## config.mk

```make
export PLATFORM = asap7
export DESIGN_NAME = mem_port_arbiter
export DESIGN_NICKNAME = d
export VERILOG_FILES = /design/src/rtl/mem_port_arbiter.sv
export SDC_FILE = /design/constraint.sdc
export NUM_CORES = 1
export LEC_CHECK = 0
export ABC_AREA = 1
export ABC_CLOCK_PERIOD_IN_PS = 210
export BUFFER_PORTS_ARGS = -buffer_cell BUFx4_ASAP7_75t_R
export CORE_MARGIN = 1
export CORE_UTILIZATION = 25
export CORNER = BC
export CTS_CLUSTER_DIAMETER = 20
export DETAILED_ROUTE_END_ITERATION = 12
export GPL_ROUTABILITY_DRIVEN = 1
export HOLD_SLACK_MARGIN = 12.0
export PLACE_DENSITY = 0.5
export SLEW_MARGIN = 40
export SYNTH_ARGS = -nofsm -noshare
export SYNTH_HDL_FRONTEND = slang
export SYNTH_SLANG_ARGS = --single-unit
```

## constraint.sdc

```tcl
# times in ps, capacitances in fF
create_clock -name cpu_clk -period 210 [get_ports cpu_clk]
set_input_delay 42 -clock cpu_clk [delete_from_list [all_inputs] [get_ports cpu_clk]]
set_output_delay 42 -clock cpu_clk [all_outputs]
set_load 10 [all_outputs]
```

## src/rtl/mem_port_arbiter.sv

```systemverilog
// ============================================================================
//  Module   : mem_port_arbiter
//  Purpose  : Round-robin sharing of the DDR2 strobe/complete port between the
//             load/store unit (port 0) and instruction fetch (port 1).
//  Option   : MEM_ARB_TIMEOUT_EN - abandon a transaction after TIMEOUT_CYCLES
//  Revision : 1.0 - initial release
// ============================================================================
`default_nettype none

module mem_port_arbiter #(
    parameter int ADDR_W         = 28,
    parameter int TIMEOUT_CYCLES = 4096
) (
    input  logic              cpu_clk,
    input  logic              rst_n,

    input  logic              req0_valid,
    input  logic              req0_we,
    input  logic [ADDR_W-1:0] req0_addr,
    input  logic [1:0]        req0_width,
    input  logic [63:0]       req0_wdata,
    output logic              req0_accept,
    output logic              req0_done,
    output logic [63:0]       req0_rdata,
    output logic              req0_err,

    input  logic              req1_valid,
    input  logic              req1_we,
    input  logic [ADDR_W-1:0] req1_addr,
    input  logic [1:0]        req1_width,
    input  logic [63:0]       req1_wdata,
    output logic              req1_accept,
    output logic              req1_done,
    output logic [63:0]       req1_rdata,
    output logic              req1_err,

    input  logic              mem_ready,
    output logic [ADDR_W-1:0] mem_addr,
    output logic [ADDR_W-1:0] mem_read_addr,
    output logic [1:0]        mem_width,
    output logic [63:0]       mem_data_in,
    output logic              mem_rstrobe,
    output logic              mem_wstrobe,
    input  logic [63:0]       mem_data_out,
    input  logic              mem_complete,
    output logic              busy
);

    typedef enum logic [1:0] {
        ST_IDLE  = 2'd0,
        ST_ISSUE = 2'd1,
        ST_WAIT  = 2'd2,
        ST_RESP  = 2'd3
    } state_t;

    state_t              state;
    state_t              state_next;

    logic                rr_last;
    logic                owner;
    logic                hold_we;
    logic [ADDR_W-1:0]   hold_addr;
    logic [1:0]          hold_width;
    logic [63:0]         hold_wdata;
    logic [63:0]         rdata0;
    logic [63:0]         rdata1;

    logic                grant0;
    logic                grant1;
    logic                timeout_hit;

    if (TIMEOUT_CYCLES < 2) begin : g_bad_timeout
        $error("TIMEOUT_CYCLES must be at least 2");
    end

    // Both valid: the port that did not win last time gets the grant.
    always_comb begin
        grant0 = 1'b0;
        grant1 = 1'b0;
        if (state == ST_IDLE && mem_ready) begin
            if (req0_valid && req1_valid) begin
                grant0 = rr_last;
                grant1 = ~rr_last;
            end else begin
                grant0 = req0_valid;
                grant1 = req1_valid;
            end
        end
    end

    always_comb begin
        state_next = state;
        case (state)
            ST_IDLE:  if (grant0 || grant1) state_next = ST_ISSUE;
            ST_ISSUE: state_next = ST_WAIT;
            ST_WAIT:  if (mem_complete || timeout_hit) state_next = ST_RESP;
            ST_RESP:  state_next = ST_IDLE;
            default:  state_next = ST_IDLE;
        endcase
    end

    always_ff @(posedge cpu_clk or negedge rst_n) begin
        if (!rst_n) begin
            state <= ST_IDLE;
        end else begin
            state <= state_next;
        end
    end

    always_ff @(posedge cpu_clk or negedge rst_n) begin
        if (!rst_n) begin
            rr_last    <= 1'b1;
            owner      <= 1'b0;
            hold_we    <= 1'b0;
            hold_addr  <= '0;
            hold_width <= 2'd0;
            hold_wdata <= 64'd0;
            rdata0     <= 64'd0;
            rdata1     <= 64'd0;
        end else begin
            if (grant0 || grant1) begin
                owner      <= grant1;
                rr_last    <= grant1;
                hold_we    <= grant1 ? req1_we    : req0_we;
                hold_addr  <= grant1 ? req1_addr  : req0_addr;
                hold_width <= grant1 ? req1_width : req0_width;
                hold_wdata <= grant1 ? req1_wdata : req0_wdata;
            end
            if (state == ST_WAIT && mem_complete && !hold_we) begin
                if (owner) begin
                    rdata1 <= mem_data_out;
                end else begin
                    rdata0 <= mem_data_out;
                end
            end
        end
    end

`ifdef MEM_ARB_TIMEOUT_EN
    localparam int CNT_W = (TIMEOUT_CYCLES > 2) ? $clog2(TIMEOUT_CYCLES) : 1;

    logic [CNT_W-1:0] wait_cnt;
    logic             timed_out;

    // A completion in the same cycle as the limit still counts as success.
    assign timeout_hit = (state == ST_WAIT) && !mem_complete &&
                         (wait_cnt == CNT_W'(TIMEOUT_CYCLES - 1));

    always_ff @(posedge cpu_clk or negedge rst_n) begin
        if (!rst_n) begin
            wait_cnt  <= '0;
            timed_out <= 1'b0;
        end else begin
            if (state == ST_WAIT) begin
                wait_cnt <= wait_cnt + 1'b1;
            end else begin
                wait_cnt <= '0;
            end
            if (grant0 || grant1) begin
                timed_out <= 1'b0;
            end else if (timeout_hit) begin
                timed_out <= 1'b1;
            end
        end
    end

    assign req0_err = (state == ST_RESP) && !owner && timed_out;
    assign req1_err = (state == ST_RESP) &&  owner && timed_out;
`else
    assign timeout_hit = 1'b0;
    assign req0_err    = 1'b0;
    assign req1_err    = 1'b0;
`endif

    assign req0_accept   = grant0;
    assign req1_accept   = grant1;
    assign req0_done     = (state == ST_RESP) && !owner;
    assign req1_done     = (state == ST_RESP) &&  owner;
    assign req0_rdata    = rdata0;
    assign req1_rdata    = rdata1;

    assign mem_addr      = hold_addr;
    assign mem_read_addr = hold_addr;
    assign mem_width     = hold_width;
    assign mem_data_in   = hold_wdata;
    assign mem_rstrobe   = (state == ST_ISSUE) && !hold_we;
    assign mem_wstrobe   = (state == ST_ISSUE) &&  hold_we;
    assign busy          = (state != ST_IDLE);

endmodule

`default_nettype wire

```

==> qor.csv, run 1 <==
metric,value,unit
cell internal pwr,6.05,mW
Routed WL per cell,2.14,um
hold depth,5,
mean number of vias per cell,5.79,
remaining global-route overflow,0,
clock buffer depth,3,
Net Sw Frac,0.525,
cell taking the most area after synthesis,DFFASRHQNx1,
clk sinks,227,
setup ws final,-23.8,ps
area share of the largest cell type after synthesis,0.438,
"IR drop worst, VDD",15100,uV
min Tclk post-route,234,ps
CP Data Required Time,168,ps
die height,30.0,um
Final nets,2895,
Setup CP Type,register to primary output,
Initial Util,0.253,
R2R cell count,9,
final setup fails,7,
Ant. Diodes,0,
first-pass GRT wire length,9.48,mm
hold path start,req1_addr[16],
syn avg cell area,0.123,um2
area grow syn2layout,51.0,%
initial DRC count,217,
status,"finished, violations left",
CTS tree,done,
Reg-to-Reg Start,state[0],
Placed Instances,2539,
RSZ-0062 raised after global routing,yes,
register bit total from synthesis,227,
Place WS,2.09,ps
GP Congestion,0.572,
Slew Limit Headroom,0.602,
via count,16800,
fin area,297,um2
final hold violation count,0,
YS warnings,1,
CP most frequent cell,BUFx6f,
Final ANT Viol Nets,0,
Setup crit start kind,register,
worst r2r dst,mem_addr[9],
register share of total power,0.224,
die area,903,um2
Final Cycle Share,1.11,
failing checks,setup timing,
max_cap viols,0,
Netlist cell types,20,
Top-Level Pins,519,
Critical-path top delay cell,DFFASRHQNx1,
crit-path max FO,4,
Worst Skew,6.10,ps
worst reg-to-reg setup slack,4,ps
register area share after synthesis,0.438,
top-count cell post-synth,INVx1,
placed cell area,265,um2
"Data arrival, critical path",192,ps
Comb pwr share,0.675,
Netlist Area Pre-Place,197,um2
fmax,4280,MHz
Post-synth top cells,"482 x INVx1, 449 x OAI21x1, 227 x DFFASRHQNx1",
H-Tree Depth,1,
total CTS buffers,15,
DRT Pass-1 Iters,4,
Non-Filler Instances,2899,
Clk pwr share,0.101,
hold slack,16.9,ps
number of global-route vias before repair,16600,
crit path cell chain,BUFx3 -> NAND3x2 -> BUFx6f -> NOR2x2 -> BUFx6f,
FP Rows,103,
CP peak stage delay,47,ps
Port Buffers,516,
Syn Inst Count,1593,
share of layout cells above drive strength 1,0.401,
clock root buffer,BUFx8,
DP HPWL,4.79,mm
Worst-Skew Late Latency,65,ps
P per Cell Area,42900,nW/um2
Die Wd,30.0,um
Psw,6.69,mW
Most used DFF post-synth,DFFASRHQNx1,
Remaining DRCs,0,
Hold/Removal Path Class,input port to register,
"FFs w/ async S/R, synth",1.00,
"Slew Viols, Final",0,
Core Region,778,um2
Leak,148,nW
All-Layer GR Usage,0.0827,
DRT Wirelength,6.21,mm
clk slew on worst S/H paths,14,ps
CP endpoint kind,primary output,
Worst Tran Pin Value,127,ps
Area contributors post-synth,"DFFASRHQNx1 44%, OAI21x1 27%, INVx1 11%",
largest net degree at the start of global routing,43,
Hold EP,mem_addr[16],
==> cells in the final DEF (no fill, tap or decap) <==
master and n:
DFFASRHQNx1 227, OAI21x1 449, XOR2x2 1, BUFx16f 12
TIELOx1 2, NAND2x2 8, AND3x1 3, BUFx12f 3
BUFx12 1, OA21x2 2, BUFx6f 39, NAND2x1 186
BUFx4f 4, AND2x4 1, BUFx2 328, NAND3x2 2
INVx4 1, NOR2x1 3, TIEHIx1 227, NOR2x2 2
INVx3 5, AND2x2 94, BUFx8 5, AO21x1 2
INVx1 480, INVx2 2, AOI21x1 3, BUFx3 40
BUFx4 509
==> critical path, delay by kind of cell (launching register included) <==
kind,cells,cell delay [ps]
DFF,1,47
and+or+nand+nor,2,22
buffers and inverters,3,54
==> power groups by stage <==
stage	Combinational [mW]	Sequential [mW]	Clock [mW]
2_1_floorplan	6.23	2.87	0
3_3_place_gp	8.35	2.90	0
6_report	8.60	2.86	1.29
4_1_cts	8.65	2.86	1.33
3_5_place_dp	8.37	2.90	0
5_1_grt	8.93	2.89	1.37
==> sequential cells by signal, indices dropped and copies added (netlist names) <==
name,flops
req1_rdata,64
state,2
mem_width,2
mem_data_in,64
owner,1
mem_addr,28
rr_last,1
req0_rdata,64
hold_we,1
==> routing by layer <==
metal	vias to the layer above	share of wire	wire length, um	track usage
M1	6487	-	-	-
M2	9074	0.38	2390	0.189
M3	1007	0.45	2770	0.157
M4	231	0.14	852	0.0456
M5	0	0.033	205	0.0151
M6	0	0	0	0
M7	-	0	0	0
==> kinds of logic (layout without fill, tap and decap cells) <==
group | Yosys count | count (layout) | share of synthesized area
other | 2 | 229 | 0.000445
AO/OA/AOI/OAI | 456 | 456 | 0.270
flip-flops | 227 | 227 | 0.438
XOR/XNOR | 1 | 1 | 0.000816
buffers and inverters | 608 | 1429 | 0.156
AND/OR/NAND/NOR | 299 | 299 | 0.135
==> worst max-delay path by stage <==
stage          slack, ps        endpoint        from
2_1_floorplan          1     req0_accept    state[1]
3_3_place_gp           4  mem_data_in[6]  req0_valid
3_5_place_dp           2  mem_data_in[8]  req0_valid
4_1_cts              -27     req0_accept    state[0]
5_1_grt              -33     req0_accept    state[0]
6_report             -24     req0_accept    state[0]
==> through the flow <==
step | setup TNS [ps] | utilization | total power [mW]
finish | -80.1 | 0.382 | 12.7
floorplan | 0 | - | 9.10
CTS | -105 | 0.380 | 12.8
global placement | 0 | 0.341 | 11.3
global route | -140 | 0.382 | 13.2
detailed placement | 0 | 0.341 | 11.3
==> area by class of cell <==
class | instances | area, um2
Clock buffer | 19 | 5.03
Clock inverter | 4 | 0.306
Fill cell | 3975 | 481
Inverter | 484 | 21.3
Multi-Input combinational cell | 756 | 80.5
Sequential cell | 227 | 86.1
Tap cell | 258 | 7.52
Tie cell | 229 | 10.0
Timing Repair Buffer | 922 | 86.2
==> timing repair <==
action                                  4_1_cts  5_1_grt
cloned                                        0        0
endpoints found under the hold margin       250        2
setup buffers                                 9        1
pin swaps                                     6        1
endpoints found under the setup margin        7       73
gates resized for setup                      19       19
hold buffers                                325        2
Note: power is estimated with default switching activity, not from simulation.
==> inputs of run 2 (changes only) <==
ABC_AREA = default   (was 1)
PLACE_DENSITY = 0.51   (was 0.5)
==> qor.csv, run 2 <==
metric,value,unit,change
failing checks,setup timing,,
fmax,4350,MHz,+1.8%
crit-path max FO,5,,+1
area grow syn2layout,75.3,%,
Stages on worst setup path,4,,-1
clock buffer depth,3,,unchanged
Area contributors post-synth,"DFFASRHQNx1 53%, AOI22x1 8.5%, AO21x1 6.9%",,
Adder-Cell Fraction of Synth Area,0,,unchanged
H-Tree Depth,1,,unchanged
Setup CP Type,register to primary output,,
Worst Skew,4.07,ps,-2.03 ps
worst reg-to-reg setup slack,-0.4,ps,-5 ps
"FFs w/ async S/R, synth",1.00,,unchanged
"Data arrival, critical path",188,ps,-4 ps
Top-Level Pins,519,,unchanged
remaining global-route overflow,0,,unchanged
syn avg cell area,0.146,um2,+18%
simple-gate portion of the synthesized area,0.128,,-0.00696
status,"finished, violations left",,
"commonest cells after routing, fill and taps aside","516 x BUFx2, 511 x BUFx4, 229 x INVx1",,
worst setup path start,state[0],,
first-pass GRT wire length,7.91,mm,-17%
Core Region,648,um2,-17%
hold slack,17.6,ps,+0.694 ps
min Tclk post-route,230,ps,-4.04 ps
DRT Pass-1 Iters,4,,unchanged
"Slew Viols, Final",0,,unchanged
mean number of vias per cell,5.76,,-0.64%
Final nets,2660,,-8.1%
final setup fails,9,,+2
final hold violation count,0,,unchanged
Netlist Area Pre-Place,164,um2,-17%
DRT Wirelength,5.47,mm,-12%
crit path capture,req0_accept,,
Die Wd,27.6,um,-8.2%
CP endpoint kind,primary output,,
FP Rows,94,,-8.7%
M3 usage,0.149,,-0.00787
RSZ-0062 raised after global routing,yes,,
"IR drop worst, VDD",13500,uV,-11%
Ant. Diodes,0,,unchanged
share of layout cells above drive strength 1,0.499,,+0.0976
Initial Util,0.252,,-0.000462
main combinational cell family by area after synthesis,compound AO/OA/AOI/OAI gates,,
worst r2r dst,mem_addr[13],,
clk sinks,227,,unchanged
GRT Max-Usage Layer,M2,,
routing usage on M4,0.0434,,-0.00214
Routed WL per cell,2.07,um,-3.4%
Hold/Removal Path Class,input port to register,,
Most used DFF post-synth,DFFASRHQNx1,,
Filler cells,3175,,-20%
CP bufs+invs,2,,-1
top-count cell post-synth,INVx1,,
"most common cell after layout, fill and taps aside",BUFx2,,
Worst Tran Pin Value,77.2,ps,-50.1 ps
Reg-to-Reg Start,state[0],,
Final ANT Viol Nets,0,,unchanged
Placed Instances,2057,,-19%
total CTS buffers,14,,-1
post-synthesis xor/xnor area fraction,0.000981,,+0.000165
largest net degree at the start of global routing,50,,+16%
GP Congestion,0.583,,+2.0%
crit path cell chain,BUFx3 -> AND3x1 -> OA211x2 -> BUFx6f,,
Non-Filler Instances,2643,,-8.8%
Critical-path top delay cell,DFFASRHQNx1,,
via count,15200,,-9.4%
post-synthesis compound-gate area fraction,0.226,,-0.0443
CP Data Required Time,168,ps,about the same
GRT M2 Usage,0.187,,-0.00154
register area share after synthesis,0.526,,+0.0885
area share of the largest cell type after synthesis,0.526,,+0.0885
Worst-Skew Late Latency,63,ps,-2 ps
Netlist cell types,26,,+30%
CTS tree,done,,
Top delay family on crit path,flip-flops,,
Remaining DRCs,0,,unchanged
setup ws final,-19.7,ps,+4.04 ps
Final Cycle Share,1.09,,-0.0192
Setup crit start kind,register,,
Syn Inst Count,1121,,-30%
R2R cell count,10,,+1
clock root buffer,BUFx8,,
max_cap viols,0,,unchanged
Slew Limit Headroom,0.759,,+0.157
initial DRC count,295,,+36%
P per Cell Area,45700,nW/um2,+6.5%
die height,27.6,um,-8.2%
YS warnings,1,,unchanged
clk slew on worst S/H paths,17,ps,+3 ps
Port Buffers,516,,unchanged
cell taking the most area after synthesis,DFFASRHQNx1,,
DP HPWL,3.93,mm,-18%
All-Layer GR Usage,0.0805,,-0.00219
number of global-route vias before repair,14200,,-15%
CP peak stage delay,43,ps,-4 ps
Place WS,3.92,ps,+1.82 ps
register bit total from synthesis,227,,unchanged
Leak,163,nW,+9.8%
die area,760,um2,-16%
hold depth,5,,unchanged
Post-synth top cells,"229 x INVx1, 227 x DFFASRHQNx1, 129 x AO21x1",,
## run 2: timing repair
item,in CTS,in global routing
hold buffers,419,95
hold endpoints to repair,236,48
resized for setup,16,101
setup buffers,10,24
cloned,0,17
pin swaps,2,48
setup endpoints to repair,7,163
## run 2: power breakdown
group	switching, mW	internal [mW]	total, mW
Sequential	0.667	2.90	3.57
Combinational	5.11	3.16	8.27
Clock	0.605	0.673	1.28
## run 2: through the flow
| step | util | instance area (um2) | setup TNS (ps) | total power [mW] |
|---|---|---|---|---|
| 4_1_cts | 0.416 | 270 | -133 | 12.9 |
| 2_1_floorplan | - | 173 | 0 | 9.11 |
| 3_5_place_dp | 0.358 | 232 | 0 | 11.4 |
| 6_report | 0.442 | 287 | -115 | 13.1 |
| 5_1_grt | 0.442 | 287 | -444 | 13.5 |
| 3_3_place_gp | 0.358 | 232 | 0 | 11.3 |
## run 2: how the worst min path moves through the flow
stage                         start         endpoint  slack [ps]
CTS                  req0_wdata[27]  mem_data_in[27]          -5
global placement        mem_addr[6]      mem_addr[6]          38
finish                req0_addr[12]     mem_addr[12]          18
global route          req0_addr[12]     mem_addr[12]          14
floorplan                     rst_n          rr_last          16
detailed placement  mem_data_in[20]  mem_data_in[20]          38
## run 2: final cells by class
class	instances	area [um2]	area share
Clock inverter	3	0.496	0.00173
Multi-Input combinational cell	558	59.8	0.208
Tie cell	229	10.0	0.0349
Clock buffer	20	5.04	0.0176
Inverter	231	10.2	0.0356
Tap cell	236	6.88	0.0240
Sequential cell	227	86.1	0.300
Timing Repair Buffer	1139	108	0.378
## run 2: per-layer routing
layer	share of wire	vias up	wire length, um
M7	0	-	0
M6	0	0	0
M5	0.038	2	208
M4	0.13	219	723
M3	0.45	1022	2460
M2	0.38	8181	2080
M1	-	5793	-
## run 2: worst min-delay path: cells and delay by family
family	cells	cell delay, ps
AOI/OAI and AO/OA	1	7
buffers and inverters	3	41
and+or+nand+nor	1	6
## run 2: kinds of logic after synthesis
| family | after synthesis |
|---|---|
| buf+inv | 334 |
| simple gates | 233 |
| other cells | 2 |
| flops | 227 |
| xor+xnor | 1 |
| compound gates | 324 |
==> inputs of run 3 (changes only) <==
--- a/config.mk
+++ b/config.mk
@@ -7,2 +7,3 @@
 export LEC_CHECK = 0
+export ABC_AREA = 1
 export ABC_CLOCK_PERIOD_IN_PS = 210
@@ -16,3 +17,4 @@
 export HOLD_SLACK_MARGIN = 12.0
-export PLACE_DENSITY = 0.51
+export PLACE_DENSITY = 0.5
+export REMOVE_ABC_BUFFERS = 1
 export SLEW_MARGIN = 40
==> constraint.sdc (replaced) <==
# times in ps, capacitances in fF
create_clock -name cpu_clk -period 210 [get_ports cpu_clk]
set_input_delay 0 -clock cpu_clk [delete_from_list [all_inputs] [get_ports cpu_clk]]
set_output_delay 0 -clock cpu_clk [all_outputs]
set_load 10 [all_outputs]
==> qor.csv, run 3 (synthesis gave the netlist of run 1 again) <==
metric,value,unit,change
Top delay family on crit path,buffers and inverters,,
clock buffer depth,3,,unchanged
area of the multi-input gates,80.4,um2,+34%
Hold/Removal Path Class,input port to register,,
Filler cells,3859,,+22%
overall power,13.3,mW,+1.3%
clk sinks,227,,unchanged
Non-Filler Instances,3752,,+42%
Reg-to-Reg Start,state[1],,
DP HPWL,4.96,mm,+26%
fin area,361,um2,+26%
die area,903,um2,+19%
status,completed,,
DRT Pass-1 Iters,4,,unchanged
clock root buffer,BUFx8,,
Ant. Diodes,0,,unchanged
Final ANT Viol Nets,0,,unchanged
FF+latch area,86.1,um2,unchanged
total CTS buffers,15,,+1
remaining global-route overflow,0,,unchanged
CP bufs+invs,5,,+3
number of global-route vias before repair,17300,,+22%
Hold EP,mem_data_in[50],,
share of layout cells above drive strength 1,0.546,,+0.0475
area grow syn2layout,83.6,%,
Die Wd,30.0,um,+8.9%
Top-Level Pins,519,,unchanged
Initial Util,0.253,,+0.000462
via count,21000,,+38%
Final Cycle Share,0.986,,-0.108
placed cell area,266,um2,+15%
fmax,4830,MHz,+11%
Routed WL per cell,1.88,um,-9.0%
CP peak stage delay,44,ps,about the same
"commonest cells after routing, fill and taps aside","1,151 x BUFx2, 513 x BUFx4, 481 x INVx1",,
Worst Tran Pin Value,174,ps,+96.8 ps
crit path cell chain,BUFx3 -> NAND3x2 -> BUFx6f -> BUFx3 -> AOI21x1 -> BUFx10 -> BUFx6f -> NAND2x1 -> OAI21x1,,
R2R cell count,9,,-1
"most common cell after layout, fill and taps aside",BUFx2,,
Critical-path top delay cell,DFFASRHQNx1,,
first-pass GRT wire length,9.94,mm,+26%
CP Data Required Time,257,ps,+89 ps
clk slew on worst S/H paths,16,ps,about the same
Core Region,778,um2,+20%
H-Tree Depth,1,,unchanged
max_cap viols,0,,unchanged
Port Buffers,516,,unchanged
All-Layer GR Usage,0.0873,,+0.00679
"IR drop worst, VDD",13200,uV,-2.1%
"Data arrival, critical path",254,ps,+66 ps
RSZ-0062 raised after global routing,yes,,
CP endpoint kind,register,,
worst r2r dst,mem_addr[23],,
P per Cell Area,36800,nW/um2,-19%
min Tclk post-route,207,ps,-22.7 ps
Leak,192,nW,+18%
crit-path max FO,15,,+10
"Slew Viols, Final",0,,unchanged
Remaining DRCs,0,,unchanged
Final nets,3746,,+41%
largest net degree at the start of global routing,45,,-10%
hold path start,req0_wdata[50],,
Worst Skew,4.71,ps,+0.640 ps
Worst-Skew Late Latency,63,ps,about the same
FP Rows,103,,+9.6%
hold depth,8,,+3
final setup fails,0,,-9
Setup crit start kind,register,,
worst reg-to-reg setup slack,3,ps,+3 ps
initial DRC count,175,,-41%
Setup CP Type,register to register,,
die height,30.0,um,+8.9%
mean number of vias per cell,5.60,,-2.8%
Placed Instances,2553,,+24%
final hold violation count,0,,unchanged
CTS tree,done,,
GP Congestion,0.577,,-1.1%
Slew Limit Headroom,0.456,,-0.303
DRT Wirelength,7.06,mm,+29%
## run 3: changes by cell type in the layout (fill, tap and decap cells not counted), moves of 21 or more
cell / delta
AND2x2: +94
AO21x1: -126
AOI21x1: -93
AOI22x1: -95
BUFx2: +635
BUFx3: +21
INVx1: +252
NAND2x1: +119
NAND2x2: -22
NOR2x1: -122
OAI21x1: +447
## run 3: how the worst max path moves through the flow
stage / start / end / slack [ps] / depth (start not counted)
global placement: state[0] / req1_rdata[63] / 7 / 7
floorplan: rr_last / hold_we / -879 / 4
finish: state[1] / mem_addr[23] / 3 / 9
detailed placement: state[0] / req1_rdata[63] / 7 / 7
CTS: state[1] / req0_done / 0.1 / 5
global route: state[1] / mem_addr[27] / -5 / 9
## run 3: area by class of cell
| type | instances | share of cell area |
|---|---|---|
| Clock buffer | 22 | 0.0147 |
| Clock inverter | 3 | 0.000646 |
| Inverter | 484 | 0.0588 |
| Multi-Input combinational cell | 756 | 0.223 |
| Sequential cell | 227 | 0.238 |
| Tap cell | 258 | 0.0208 |
| Tie cell | 229 | 0.0278 |
| Timing Repair Buffer | 1773 | 0.416 |
## run 3: stage by stage
step	utilization	hold WS, ps	setup slack [ps]	setup TNS (ps)
floorplan	-	-25.8	-879	-165237
global placement	0.342	22.5	7.47	0
detailed placement	0.342	22.7	6.64	0
CTS	0.400	-41.2	0.120	0
global route	0.464	-0.746	-4.71	-62.3
finish	0.464	0.0183	2.96	0
## run 3: tightest hold or removal path: stages
cell and delay, ps:
BUFx2 10, BUFx4 17, BUFx2 12, INVx1 5, BUFx2 12, OAI21x1 5, NAND2x1 9, OAI21x1 7
## run 3: what timing repair did
| item | 4_1_cts | 5_1_grt |
|---|---|---|
| setup endpoints to repair | 3 | 136 |
| pin swaps | 3 | 0 |
| setup buffers | 7 | 17 |
| resized for setup | 14 | 46 |
| endpoints found under the hold margin | 452 | 99 |
| hold buffers | 520 | 627 |
| cloned | 0 | 3 |
## run 3: layer usage
metal / routed length, um / share of wire / track usage
M6: 4 / 0.00057 / 0
M4: 974 / 0.14 / 0.0474
M5: 202 / 0.029 / 0.0156
M2: 2580 / 0.37 / 0.201
M3: 3300 / 0.47 / 0.165
M7: 0 / 0 / 0
## run 3: where the power goes
group          switching, mW  total (mW)  internal (mW)
clock network          0.608        1.31          0.702
registers              0.230        2.86           2.63
logic                   6.01        9.12           3.11
